==> src/rtl/kypd_pkg.sv <==
// Shared definitions for the 4x4 keypad scanner: debounce FSM encoding, key map
// table, parameter defaults and small lookup helpers.
package kypd_pkg;

   localparam int SCAN_DIV_DEFAULT       = 100000;
   localparam int DEBOUNCE_SCANS_DEFAULT = 4;

   localparam logic [1:0] ST_IDLE        = 2'd0;
   localparam logic [1:0] ST_PRESS_CHK   = 2'd1;
   localparam logic [1:0] ST_HELD        = 2'd2;
   localparam logic [1:0] ST_RELEASE_CHK = 2'd3;

   // Nibble index is {column, row}; nibble 0 is column 0 / row 0 (key 1).
   localparam logic [15:0][3:0] KEY_MAP = 64'hDCBA_E963_F852_0741;

   typedef struct packed {
      logic       hit;
      logic [3:0] code;
   } pass_result_t;

   function automatic logic [3:0] key_lookup(input logic [1:0] col, input logic [1:0] row);
      return KEY_MAP[{col, row}];
   endfunction

   // Lowest-numbered active-low row wins so multi-key presses resolve deterministically.
   function automatic logic [1:0] first_low_row(input logic [3:0] rows_n);
      logic [1:0] idx;
      idx = 2'd0;
      for (int i = 3; i >= 0; i--) begin
         if (!rows_n[i]) begin
            idx = 2'(i);
         end
      end
      return idx;
   endfunction

endpackage

==> src/rtl/kypd_row_sync.sv <==
// Two-flop synchronizer for the active-low keypad row lines; resets to the idle
// (all released) pattern so no phantom key is seen coming out of reset.
module kypd_row_sync (
   input  logic       clk,
   input  logic       rst,
   input  logic [3:0] rows_async,
   output logic [3:0] rows_sync
);

   logic [3:0] meta_reg;
   logic [3:0] sync_reg;

   always_ff @(posedge clk) begin
      if (rst) begin
         meta_reg <= 4'b1111;
         sync_reg <= 4'b1111;
      end else begin
         meta_reg <= rows_async;
         sync_reg <= meta_reg;
      end
   end

   assign rows_sync = sync_reg;

endmodule

==> src/rtl/keypad_scanner.sv <==
// 4x4 matrix keypad scanner: steps an active-low column drive, captures the first
// pressed key of each full scan pass and debounces press/release over whole passes.
module keypad_scanner
   import kypd_pkg::*;
#(
   parameter int SCAN_DIV       = SCAN_DIV_DEFAULT,
   parameter int DEBOUNCE_SCANS = DEBOUNCE_SCANS_DEFAULT
) (
   input  logic       clk,
   input  logic       rst,
   input  logic [3:0] rows,
   output logic [3:0] cols,
   output logic [3:0] key_code,
   output logic       key_valid,
   output logic       key_release,
   output logic       key_held
);

   localparam int               DIV_W      = $clog2(SCAN_DIV);
   localparam logic [DIV_W-1:0] DIV_LAST   = DIV_W'(SCAN_DIV - 1);
   localparam logic [3:0]       AGREE_DONE = 4'(DEBOUNCE_SCANS);

   logic [3:0]       rows_sync;
   logic [DIV_W-1:0] div_reg, div_next;
   logic [1:0]       col_idx_reg, col_idx_next;
   logic             sample_tick;
   logic             pass_done;
   pass_result_t     pass_reg, pass_next, pass_result;
   logic [1:0]       state_reg, state_next;
   logic [3:0]       agree_reg, agree_next;
   logic [3:0]       cand_reg, cand_next;
   logic [3:0]       key_code_reg, key_code_next;
   logic             key_valid_reg, key_valid_next;
   logic             key_release_reg, key_release_next;

   kypd_row_sync u_row_sync (
      .clk        (clk),
      .rst        (rst),
      .rows_async (rows),
      .rows_sync  (rows_sync)
   );

   // Column timing: each column is driven for SCAN_DIV cycles and sampled on the last one,
   // leaving the synchronizer plenty of settling time after the column switches.
   assign sample_tick  = (div_reg == DIV_LAST);
   assign pass_done    = sample_tick && (col_idx_reg == 2'd3);
   assign div_next     = sample_tick ? '0 : div_reg + DIV_W'(1);
   assign col_idx_next = sample_tick ? col_idx_reg + 2'd1 : col_idx_reg;

   for (genvar gi = 0; gi < 4; gi++) begin : g_col_drive
      assign cols[gi] = (col_idx_reg != 2'(gi));
   end

   // pass_result merges the current sample into the running pass so the FSM sees the
   // complete pass on the column-3 sample cycle, while the register clears for the next pass.
   always_comb begin
      pass_result = pass_reg;
      if (sample_tick && !pass_reg.hit && (rows_sync != 4'b1111)) begin
         pass_result.hit  = 1'b1;
         pass_result.code = key_lookup(col_idx_reg, first_low_row(rows_sync));
      end
      pass_next = pass_done ? '0 : pass_result;
   end

   always_comb begin
      state_next       = state_reg;
      agree_next       = agree_reg;
      cand_next        = cand_reg;
      key_code_next    = key_code_reg;
      key_valid_next   = 1'b0;
      key_release_next = 1'b0;
      if (pass_done) begin
         case (state_reg)
            ST_IDLE: begin
               if (pass_result.hit) begin
                  cand_next  = pass_result.code;
                  agree_next = 4'd1;
                  state_next = ST_PRESS_CHK;
               end
            end
            ST_PRESS_CHK: begin
               if (!pass_result.hit) begin
                  agree_next = 4'd0;
                  state_next = ST_IDLE;
               end else if (pass_result.code != cand_reg) begin
                  cand_next  = pass_result.code;
                  agree_next = 4'd1;
               end else begin
                  agree_next = agree_reg + 4'd1;
                  if (agree_reg + 4'd1 >= AGREE_DONE) begin
                     state_next     = ST_HELD;
                     key_code_next  = cand_reg;
                     key_valid_next = 1'b1;
                  end
               end
            end
            ST_HELD: begin
               // Any hit keeps the key held; a second key never generates a new press.
               if (!pass_result.hit) begin
                  agree_next = 4'd1;
                  state_next = ST_RELEASE_CHK;
               end
            end
            ST_RELEASE_CHK: begin
               if (pass_result.hit) begin
                  state_next = ST_HELD;
               end else begin
                  agree_next = agree_reg + 4'd1;
                  if (agree_reg + 4'd1 >= AGREE_DONE) begin
                     agree_next       = 4'd0;
                     state_next       = ST_IDLE;
                     key_release_next = 1'b1;
                  end
               end
            end
            default: begin
               state_next = ST_IDLE;
               agree_next = 4'd0;
            end
         endcase
      end
   end

   always_ff @(posedge clk) begin
      if (rst) begin
         div_reg         <= '0;
         col_idx_reg     <= 2'd0;
         pass_reg        <= '0;
         state_reg       <= ST_IDLE;
         agree_reg       <= 4'd0;
         cand_reg        <= 4'h0;
         key_code_reg    <= 4'h0;
         key_valid_reg   <= 1'b0;
         key_release_reg <= 1'b0;
      end else begin
         div_reg         <= div_next;
         col_idx_reg     <= col_idx_next;
         pass_reg        <= pass_next;
         state_reg       <= state_next;
         agree_reg       <= agree_next;
         cand_reg        <= cand_next;
         key_code_reg    <= key_code_next;
         key_valid_reg   <= key_valid_next;
         key_release_reg <= key_release_next;
      end
   end

   assign key_code    = key_code_reg;
   assign key_valid   = key_valid_reg;
   assign key_release = key_release_reg;
   assign key_held    = (state_reg == ST_HELD) || (state_reg == ST_RELEASE_CHK);

endmodule

==> config.mk <==
export PLATFORM = asap7
export DESIGN_NAME = keypad_scanner
export DESIGN_NICKNAME = d
export VERILOG_FILES = /design/src/rtl/kypd_pkg.sv /design/src/rtl/kypd_row_sync.sv /design/src/rtl/keypad_scanner.sv
export SDC_FILE = /design/constraint.sdc
export NUM_CORES = 1
export LEC_CHECK = 0
export BUFFER_PORTS_ARGS = -buffer_cell BUFx4_ASAP7_75t_R
export CORE_ASPECT_RATIO = 0.5
export CORE_MARGIN = 1
export CORE_UTILIZATION = 38
export CORNER = WC
export CTS_BUF_LIST = BUFx8_ASAP7_75t_R
export DETAILED_ROUTE_END_ITERATION = 7
export HOLD_SLACK_MARGIN = 8.0
export PLACE_DENSITY = 0.66
export REMOVE_ABC_BUFFERS = 1
export SLEW_MARGIN = 20
export SYNTH_ARGS = -nofsm -noshare
export SYNTH_HDL_FRONTEND = slang
export SYNTH_SLANG_ARGS = --single-unit
==> constraint.sdc <==
# times in ps, capacitances in fF
create_clock -name clk -period 907 [get_ports clk]
set_input_delay 136.05 -clock clk [delete_from_list [all_inputs] [get_ports clk]]
set_output_delay 136.05 -clock clk [all_outputs]
set_load 0.5 [all_outputs]
# Yosys cells after proc, flatten, opt, wreduce, memory -nomap -nowiden
# Memories as Yosys holds them, arrays and structs flattened.
# Index checks and enable logic that the tools add are counted.
# Widths: inputs -> output; s select.
[op_classes]
magnitude_cmp = 2
n_bitwise = 5
eq_ne = 18
n_reduce_logical = 16
add_sub_neg = 3
mux = 27
[op_table]
columns = ["op", "count"]
rows = [
  ["$mux 4", 10],
  ["$mux 2", 12],
  ["$add 17x1->17 const B", 1],
  ["$eq 17x17->1 const B", 1],
  ["$pmux 4 s4", 1],
  ["$ne 2x2->1 const B", 7],
  ["$reduce_and 5->1", 2],
  ["$ne 3x3->1 const B", 3],
  ["$pmux 2 s4", 1],
  ["$pmux 4 s2", 1],
  ["$eq 2x2->1 const B", 3],
  ["$reduce_and 6->1", 1],
  ["$lt 4x5->1 const B", 1],
  ["$mux 5", 1],
  ["$not 1->1", 5],
  ["$reduce_or 5->1", 1],
  ["$add 4x1->4 const B", 1],
  ["$ge 4x3->1 const B", 1],
  ["$ne 4x4->1", 1],
  ["$ne 4x4->1 const B", 1],
  ["$reduce_and 4->1", 1],
  ["$reduce_bool 2->1", 2],
  ["$reduce_or 2->1", 2],
  ["$reduce_or 4->1", 1],
  ["8 further kinds", 10],
]
[totals]
n_memories = 1
elab_cells = 84
regBits = 48
output_inout_bits = 11
romBits = 64
[memory_table]
columns = ["name", "depth", "width", "read_ports", "rd_clocked_by_memory_dff", "wr", "line", "rtl"]
rows = [
  ["(name not given)", 16, 4, 1, 0, 0, "kypd_pkg.sv:22", "return KEY_MAP[{col, row}];"],
]

# Depth between registers and ports, before layout
# Gate-level depths: netlist of the first run.
[logic_depth]
depth_word = 12
ltp_mapped = 12

# Cells and area by module
# Synthesis of the first run repeated with hierarchy kept, for this count alone.
[hier_totals]
cells_unflattened = 310
hier_area_um2 = 39.074
[by_module_without_submodules]
columns = ["module", "cells_per_inst", "n_inst", "area_per_inst_um2"]
rows = [
  ["keypad_scanner", 289, 1, 35.794],
  ["kypd_row_sync", 21, 1, 3.280],
]

# Least setup slack after synthesis of the first run
# No wires, ideal clock.
[synth_path]
kind = "reg-to-reg"
start = "register div_reg[0]"
end = "register agree_reg[3]"
arrival_ps = 611.7
stages_incl_launch_ff = 13
path_slack_ps = 265.4
synth_period_minus_slack_ps = 641.6
t_required_ps = 877.1
setup_time_ps = 29.9
n_path_buf = 4
cell_sequence = "DFFHQNx1 -> OR4x1 -> BUFx3 -> OR5x1 -> BUFx3 -> NAND2x1 -> OA21x2 -> XNOR2x2 -> OR4x1 -> BUFx6f -> BUFx6f -> OR4x1 -> AOI21x1"
[synth_via]
elab_chain_len = 8
elab_cells_between_ends = 13
classes_between = "eq/ne (5); mux (4); reduce/logical (4)"
[synth_rtl]
columns = ["item", "line", "rtl"]
rows = [
  ["from (decl)", "keypad_scanner.sv:24", "logic [DIV_W-1:0] div_reg, div_next;"],
  ["from (signal assigned)", "keypad_scanner.sv:136", "div_reg <= div_next;"],
  ["$eq 17x17->1 (*)", "keypad_scanner.sv:45", "assign sample_tick = (div_reg == DIV_LAST);"],
  ["$logic_and 1x1->1 (2 in a row)", "keypad_scanner.sv:58", "if (sample_tick && !pass_reg.hit && (rows_sync != 4'b1111)) begin"],
  ["$mux 5", "keypad_scanner.sv:58", ""],
  ["$ne 4x4->1", "keypad_scanner.sv:85", "end else if (pass_result.code != cand_reg) begin"],
  ["$mux 4", "keypad_scanner.sv:85", ""],
  ["$mux 4", "keypad_scanner.sv:82", "if (!pass_result.hit) begin"],
  ["$pmux 4 s4", "keypad_scanner.sv:73", "case (state_reg)"],
  ["to (signal assigned)", "keypad_scanner.sv:140", "agree_reg <= agree_next;"],
  ["to (decl)", "keypad_scanner.sv:30", "logic [3:0] agree_reg, agree_next;"],
]
# Every way passes the cells marked *; elsewhere a longest branch is shown, timed or not.
# A chain may end at the register's enable or synchronous reset.

# Worst setup path after layout of the first run
# Ends and elaborated chain as after synthesis.

==> results.ini, run 1 <==
[detailed_routing]
via_count = 2319
viasPerCell = 6.80
wirelength_um = 587
routedWlPerCell_um = 1.72
drtIter0Drc = 124
ant_nets = 0
drc = 0
firstDrtPassIters = 2

[clock_tree]
post_cts_resized = 0
cts_setup_buffers = 0
cts-buffers-inserted = 5
cts.sinks = 48
clk_pin_slew_ps = 25
cts.path.max_buffers = 2
htree_levels = 2
hold_buffers = 0
cts_tree = done
clkLatencyLatePin_ps = 69
ctsRootBufferMaster = BUFx8

[global_route]
grt_max_degree = 20
grt_pass1_vias = 2175
grt-ovfl-total = 0
grt_pass1_wl_um = 992
grt_use_total = 0.0549

[timing]
holdWs_ps = 67.9
fin_crit_sh = 0.783
grt_setup_unrepaired = no
slew_headroom = 0.321
min_period_ps = 710
finalSetupViolCount = 0
fmax_mhz = 1410
clock_skew_ps = 3.24
drv_slew = 0
worst_pin_slew_ps = 217
hold_violations = 0
fin_tns_setup_ps = 0

[pwr]
p_per_area_nw_per_um2 = 2260
seq_power_share = 0.569
p_switching_mw = 0.0186
pwr-share-clk = 0.386
p_leak_nw = 536
combPwrFrac = 0.045
swShare = 0.208
ir_worst_vdd_mv = 0.718
p_int_mw = 0.0700

[finish]
fin_util = 0.422
fin_nets = 296
drive_gt1_frac = 0.302
antennaDiodeCount = 0
syn2layout_area_growth_pct = 7.57
fillers = 448
largest_register_ffs = 17

[setup_path]
r2r_start = div_reg[0]$_SDFF_PP0_
arrival_ps = 758
critical_path_class = reg2reg
cp_max_fo = 17
crit_path_frequent_cell = OR4x1
r2r-end = agree_reg[3]$_SDFFE_PP0P_
worstPathRequired_ps = 955
setup.worst_path.start_class = flip-flop
startpoint = div_reg[0]$_SDFF_PP0_
crit_chain = OR4x1, OR5x1, NAND2x1, OA21x2, XNOR2x2, OR4x1, OR4x1, AOI21x1
rr_worst_depth = 8
r2r_setup_slack_ps = 197
end_kind = flip-flop
crit_path_top_delay_cell = OR4x1
slowest_delay_ps = 129
critPathCapture = agree_reg[3]$_SDFFE_PP0P_

[yosys]
syn_area_sq_um = 36.6
synth_largest_area_cell = DFFHQNx1
netlist-cell-type-count = 29
avgSynthCellArea_sq_um = 0.128
syn_inst = 285
synth-seq-cells = 48
synth_top_area_share = 0.383
yosys_warnings = 1
synthArstFlopShare = 0
seq_area_frac_synth = 0.383
synth_top_cells_by_area = DFFHQNx1 (38%), NAND2x1 (6.5%), OR4x1 (4.7%)
synth_flop_cell = DFFHQNx1

[placement]
port_buffers = 16
routabilityCongestion = 0.518
hpwl_um = 442

[floorplan]
start_util = 0.392
rows = 25
io_pins = 17
die_h_um = 8.94
dieArea_sq_um = 142
die_x_um = 15.9
core_area_sq_um = 93.3

[flow_run]
maxCapViolCount = 0

[outcome]
status = finished, final reports clean

[worst_hold_path]
hold_path_class = reg2reg

-- how the worst min path moves through the flow --
stage / startpoint / end / slack, ps / cells past startpoint
after floorplan: u_row_sync.meta_reg[0]$_SDFF_PP1_ / u_row_sync.rows_sync[0]$_SDFF_PP1_ / 67 / 1
after global placement: u_row_sync.meta_reg[3]$_SDFF_PP1_ / u_row_sync.rows_sync[3]$_SDFF_PP1_ / 68 / 1
after detailed placement: u_row_sync.meta_reg[3]$_SDFF_PP1_ / u_row_sync.rows_sync[3]$_SDFF_PP1_ / 68 / 1
after CTS: u_row_sync.meta_reg[3]$_SDFF_PP1_ / u_row_sync.rows_sync[3]$_SDFF_PP1_ / 68 / 1
after global routing: u_row_sync.meta_reg[1]$_SDFF_PP1_ / u_row_sync.rows_sync[1]$_SDFF_PP1_ / 71 / 1
final: u_row_sync.meta_reg[3]$_SDFF_PP1_ / u_row_sync.rows_sync[3]$_SDFF_PP1_ / 68 / 1
-- critical path: cells and delay by family (launching register included) --
family                    cells  cell delay [ps]
xor gates and xnor gates      1               54
and+or+nand+nor               5              463
DFF                           1              105
AOI/OAI and AO/OA             2               61
-- per-layer routing --
metal | wire (um) | GRT usage | up-vias | part of all wire
M1 | - | - | 966 | -
M2 | 251 | 0.125 | 1235 | 0.43
M3 | 276 | 0.106 | 96 | 0.47
M4 | 37 | 0.0146 | 22 | 0.063
M5 | 22 | 0.0216 | 0 | 0.037
M6 | 0 | 0 | 0 | 0
M7 | 0 | 0 | - | 0
-- cells in the final DEF (no fill, tap or decap), types with 11 or more instances in the layout --
cell type  count
AO21x1        11
OR4x1         17
BUFx4         16
OR3x1         13
NOR2x1        11
NAND2x1       27
OR2x2         13
INVx1         31
AND2x2        19
AND3x1        19
DFFHQNx1      48
-- stage by stage --
step	power [mW]	instance area, sq um	instances	worst slack [ps]
after floorplan	0.0552	35.1	267	243
after global placement	0.0564	38.2	333	209
after detailed placement	0.0565	38.2	333	199
after CTS	0.0897	39.3	341	197
after global routing	0.0916	39.3	341	171
final	0.0891	39.3	341	197
-- area by class of cell --
cell class | instances | area [sq um] | area share
Inverter | 30 | 1.31 | 0.0334
Sequential cell | 48 | 14.0 | 0.356
Clock inverter | 2 | 0.131 | 0.00334
Tap cell | 50 | 1.46 | 0.0371
Timing Repair Buffer | 16 | 1.63 | 0.0415
Multi-Input combinational cell | 189 | 19.8 | 0.502
Clock buffer | 6 | 1.05 | 0.0267
-- kinds of logic (layout without fill, tap and decap cells) --
group                    after synthesis  count (layout)  synth area share
flip-flops                            48              48             0.383
XOR/XNOR                              13              13            0.0578
buffers and inverters                 48              54            0.0770
AND/OR/NAND/NOR                      127             127             0.317
adder cells (fa/ha/maj)                1               1           0.00359
AO/OA/AOI/OAI                         48              48             0.161
-- power groups by stage --
| stage | clock network, mW | registers [mW] | logic [mW] |
|---|---|---|---|
| finish | 0.0344 | 0.0507 | 0.00402 |
| global route | 0.0366 | 0.0507 | 0.00427 |
| CTS | 0.0350 | 0.0507 | 0.00407 |
| detailed placement | 0 | 0.0524 | 0.00406 |
| global placement | 0 | 0.0524 | 0.00401 |
| floorplan | 0 | 0.0523 | 0.00287 |
-- synth_stat cells (4+ instances only) --
master	n
NAND2x1	27
OR4x1	17
DFFHQNx1	48
OA211x2	7
OAI21x1	8
NOR2x1	11
AO21x1	11
OA21x2	9
OR3x1	13
INVx1	30
AND3x1	19
XNOR2x2	8
AOI211x1	5
OA31x2	4
BUFx2	13
AND2x2	19
OR2x2	13
(Power assumes the default switching activity.)
==> run 2, diff against run 1 <==
--- a/config.mk
+++ b/config.mk
@@ -5,6 +5,7 @@
 export SDC_FILE = /design/constraint.sdc
 export NUM_CORES = 1
 export LEC_CHECK = 0
+export ABC_AREA = 1
 export BUFFER_PORTS_ARGS = -buffer_cell BUFx4_ASAP7_75t_R
 export CORE_ASPECT_RATIO = 0.5
 export CORE_MARGIN = 1
@@ -13,7 +14,7 @@
 export CTS_BUF_LIST = BUFx8_ASAP7_75t_R
 export DETAILED_ROUTE_END_ITERATION = 7
 export HOLD_SLACK_MARGIN = 8.0
-export PLACE_DENSITY = 0.66
+export PLACE_DENSITY = 0.68
 export REMOVE_ABC_BUFFERS = 1
 export SLEW_MARGIN = 20
 export SYNTH_ARGS = -nofsm -noshare
==> constraint.sdc (replaced) <==
# times in ps, capacitances in fF
create_clock -name clk -period 610 [get_ports clk]
set_input_delay 91.5 -clock clk [delete_from_list [all_inputs] [get_ports clk]]
set_output_delay 91.5 -clock clk [all_outputs]
set_load 0.5 [all_outputs]
==> run 2 against run 1 <==
Count of clock-buffer cells in the layout increased by 1. Sequential cell count unchanged. Sequential share of layout area decreased by 8.2 points. Non-clock buffer count increased by 8. Cell count increased by 39%. Largest cell class unchanged.
==> results.ini, run 2 <==
[yosys]
synth_top_area_share = 0.299  ; was 0.383
synth_comb_area_leader = simple AND/OR/NAND/NOR gates  ; unchanged
synth_most_common_cell = INVx1  ; was DFFHQNx1
synth_xor_area_frac = 0.0103  ; was 0.0578
synth_commonest_cells = INVx1 (68), NAND2x1 (49), DFFHQNx1 (48), NOR2x1 (37), AOI21x1 (34)  ; was DFFHQNx1 (48), INVx1 (30), NAND2x1 (27), AND2x2 (19), AND3x1 (19)
synth_top_cells_by_area = DFFHQNx1 (30%), NAND2x1 (9.2%), AOI21x1 (8.5%)  ; was DFFHQNx1 (38%), NAND2x1 (6.5%), OR4x1 (4.7%)
syn_area_sq_um = 46.8  ; was 36.6 sq um
netlist-cell-type-count = 28  ; was 29
yosys_warnings = 1  ; unchanged
synth_fa_ha_area_frac = 0  ; was 0.00359
synthArstFlopShare = 0  ; unchanged
syn_inst = 397  ; was 285
avgSynthCellArea_sq_um = 0.118  ; was 0.128 sq um
synth-simple-area-share = 0.416  ; was 0.317
synth-seq-cells = 48  ; unchanged
synth_compound_area_frac = 0.185  ; was 0.161
synth_flop_cell = DFFHQNx1  ; unchanged
synth_largest_area_cell = DFFHQNx1  ; unchanged
seq_area_frac_synth = 0.299  ; was 0.383

[finish]
drive_gt1_frac = 0.215  ; was 0.302
final_common_cell = INVx1  ; was DFFHQNx1
largest_register_ffs = 17  ; unchanged
fin_util = 0.432  ; was 0.422
final_cell_mix = INVx1 (68), NAND2x1 (48), DFFHQNx1 (48), NOR2x1 (37), AOI21x1 (34)  ; was DFFHQNx1 (48), INVx1 (31), NAND2x1 (27), AND3x1 (19), AND2x2 (19)
syn2layout_area_growth_pct = 9.21  ; was 7.57%
fin_nets = 424  ; was 296
antennaDiodeCount = 0  ; unchanged

[floorplan]
start_util = 0.396  ; was 0.392
core_area_sq_um = 118  ; was 93.3 sq um
die_h_um = 9.85  ; was 8.94 um
dieArea_sq_um = 174  ; was 142 sq um
die_x_um = 17.7  ; was 15.9 um
rows = 28  ; was 25
io_pins = 17  ; unchanged

[placement]
port_buffers = 16  ; unchanged
routabilityCongestion = 0.578  ; was 0.518
hpwl_um = 612  ; was 442 um

[flow_run]
maxCapViolCount = 0  ; unchanged

[detailed_routing]
routedWlPerCell_um = 1.57  ; was 1.72 um
ant_nets = 0  ; unchanged
via_count = 3002  ; was 2319
firstDrtPassIters = 3  ; was 2
drc = 0  ; unchanged
drtIter0Drc = 36  ; was 124
wirelength_um = 747  ; was 587 um
viasPerCell = 6.32  ; was 6.80

[timing]
clock_skew_ps = 3.97  ; was 3.24 ps
fin_crit_sh = 0.934  ; was 0.783
slew_headroom = 0.480  ; was 0.321
min_period_ps = 570  ; was 710 ps
fmax_mhz = 1750  ; was 1410 MHz
holdWs_ps = 67.3  ; was 67.9 ps
drv_slew = 0  ; unchanged
worst_pin_slew_ps = 166  ; was 217 ps
finalSetupViolCount = 0  ; unchanged
grt_setup_unrepaired = no  ; unchanged
fin_tns_setup_ps = 0  ; unchanged
hold_violations = 0  ; unchanged

[pwr]
p_leak_nw = 641  ; was 536 nW
ir_worst_vdd_mv = 0.759  ; was 0.718 mV
seq_power_share = 0.540  ; was 0.569
combPwrFrac = 0.059  ; was 0.045
swShare = 0.219  ; was 0.208
p_switching_mw = 0.0305  ; was 0.0186 mW
pwr-share-clk = 0.401  ; was 0.386
p_per_area_nw_per_um2 = 2720  ; was 2260 nW/um^2
p_int_mw = 0.108  ; was 0.0700 mW

[clock_tree]
cts-buffers-inserted = 5  ; unchanged
htree_levels = 2  ; unchanged
hold_buffers = 0  ; unchanged
cts.sinks = 48  ; unchanged
cts_tree = done  ; unchanged
ctsRootBufferMaster = BUFx8  ; unchanged
cts.path.max_buffers = 2  ; unchanged
clkLatencyLatePin_ps = 70  ; was 69 ps
clk_pin_slew_ps = 26  ; was 25 ps

[outcome]
status = finished, final reports clean  ; unchanged

[setup_path]
slowest_delay_ps = 96  ; was 129 ps
crit_chain = INVx2, NAND2x1, NOR2x1, NAND2x2, NOR2x2, AOI21x1, INVx2, OAI21x1, NOR2x1, OAI21x1, NOR2x2, AOI21x1, NAND2x1, AOI21x1  ; was OR4x1, OR5x1, NAND2x1, OA21x2, XNOR2x2, OR4x1, OR4x1, AOI21x1
crit_path_top_delay_cell = DFFHQNx1  ; was OR4x1
cp_max_fo = 5  ; was 17
worst-path-buf-inv = 2  ; was 0
setup.worst_path.start_class = flip-flop  ; unchanged
critical_path_class = reg2reg  ; unchanged
worstPathRequired_ps = 658  ; was 955 ps
crit_path_frequent_cell = AOI21x1  ; was OR4x1
end_kind = flip-flop  ; unchanged
arrival_ps = 618  ; was 758 ps
cp_top_family = simple AND/OR/NAND/NOR gates  ; unchanged

[global_route]
grt_use_total = 0.0541  ; was 0.0549
grt_max_degree = 20  ; unchanged
grt-ovfl-total = 0  ; unchanged
grt_pass1_vias = 2623  ; was 2175
grt_pass1_wl_mm = 1.23  ; was 992 um

[worst_hold_path]
hold_path_class = in2reg  ; was reg2reg

==> run 2: cell types whose count changed in the layout (fill, tap and decap cells not counted), sizes merged, moves of 17 or more <==
cell and change:
OAI21 +17, INV +43, NAND3 +21, AOI21 +32, NAND2 +30, NOR2 +34
==> run 2: stage by stage <==
stage | power (mW) | worst slack [ps] | instances | area [sq um]
finish | 0.139 | 40.0 | 475 | 51.2
global route | 0.142 | 9.07 | 475 | 51.2
CTS | 0.140 | 28.3 | 475 | 51.1
detailed placement | 0.0861 | 29.8 | 467 | 49.8
global placement | 0.0860 | 29.6 | 467 | 49.8
floorplan | 0.0838 | 51.4 | 387 | 46.0
==> run 2: worst paths after layout <==
kind | slack, ps | startpoint | cells after the start | to
worst min register to register | 68 | u_row_sync.meta_reg[3]$_SDFF_PP1_ | 1 | u_row_sync.rows_sync[3]$_SDFF_PP1_
worst min-delay path | 67 | rows[1] | 2 | u_row_sync.meta_reg[1]$_SDFF_PP1_
worst max-delay path | 40 | div_reg[15]$_SDFF_PP0_ | 14 | cand_reg[1]$_SDFFE_PP0P_
worst max register to register | 40 | div_reg[15]$_SDFF_PP0_ | 14 | cand_reg[1]$_SDFFE_PP0P_
==> run 2: per-layer routing <==
| layer | track usage | routed length (um) |
|---|---|---|
| M2 | 0.137 | 353 |
| M3 | 0.0973 | 344 |
| M4 | 0.0163 | 36 |
| M5 | 0.0126 | 12 |
| M6 | 0 | 0 |
| M7 | 0 | 0 |
==> run 2: logic make-up (layout without fill, tap and decap cells) <==
logic type	after synthesis	in the layout
and+or+nand+nor	186	186
buffers and inverters	84	106
AOI/OAI and AO/OA	76	76
DFF	48	48
xor gates and xnor gates	3	3
==> run 2: final cells by class <==
cell class                 instances  area (sq um)
multi-input combinational        265          28.7
tap                               56          1.63
timing repair buffer              24          2.22
fill                             580          67.2
clock inverter                     1        0.0729
inverter                          74          3.34
clock buffer                       7          1.22
sequential                        48          14.0
==> run 2: power by group through the flow <==
stage	Combinational (mW)	Clock [mW]	Sequential, mW
6_report	0.00826	0.0557	0.0751
5_1_grt	0.00868	0.0585	0.0751
4_1_cts	0.00832	0.0563	0.0752
3_5_place_dp	0.00832	0	0.0777
3_3_place_gp	0.00828	0	0.0777
2_1_floorplan	0.00608	0	0.0778
==> run 2: worst register-to-register path, stage delays in order, from the launching register on <==
cell      delay, ps
DFFHQNx1         96
INVx2            29
NAND2x1          24
NOR2x1           42
NAND2x2          35
NOR2x2           33
AOI21x1          27
INVx2            20
OAI21x1          24
NOR2x1           34
OAI21x1          59
NOR2x2           34
AOI21x1          43
NAND2x1          27
AOI21x1          21
==> run 2: timing repair <==
item | 4_1_cts | 5_1_grt
gates resized for setup | 0 | 1
setup endpoints to repair | 0 | 2
setup buffers | 0 | 0
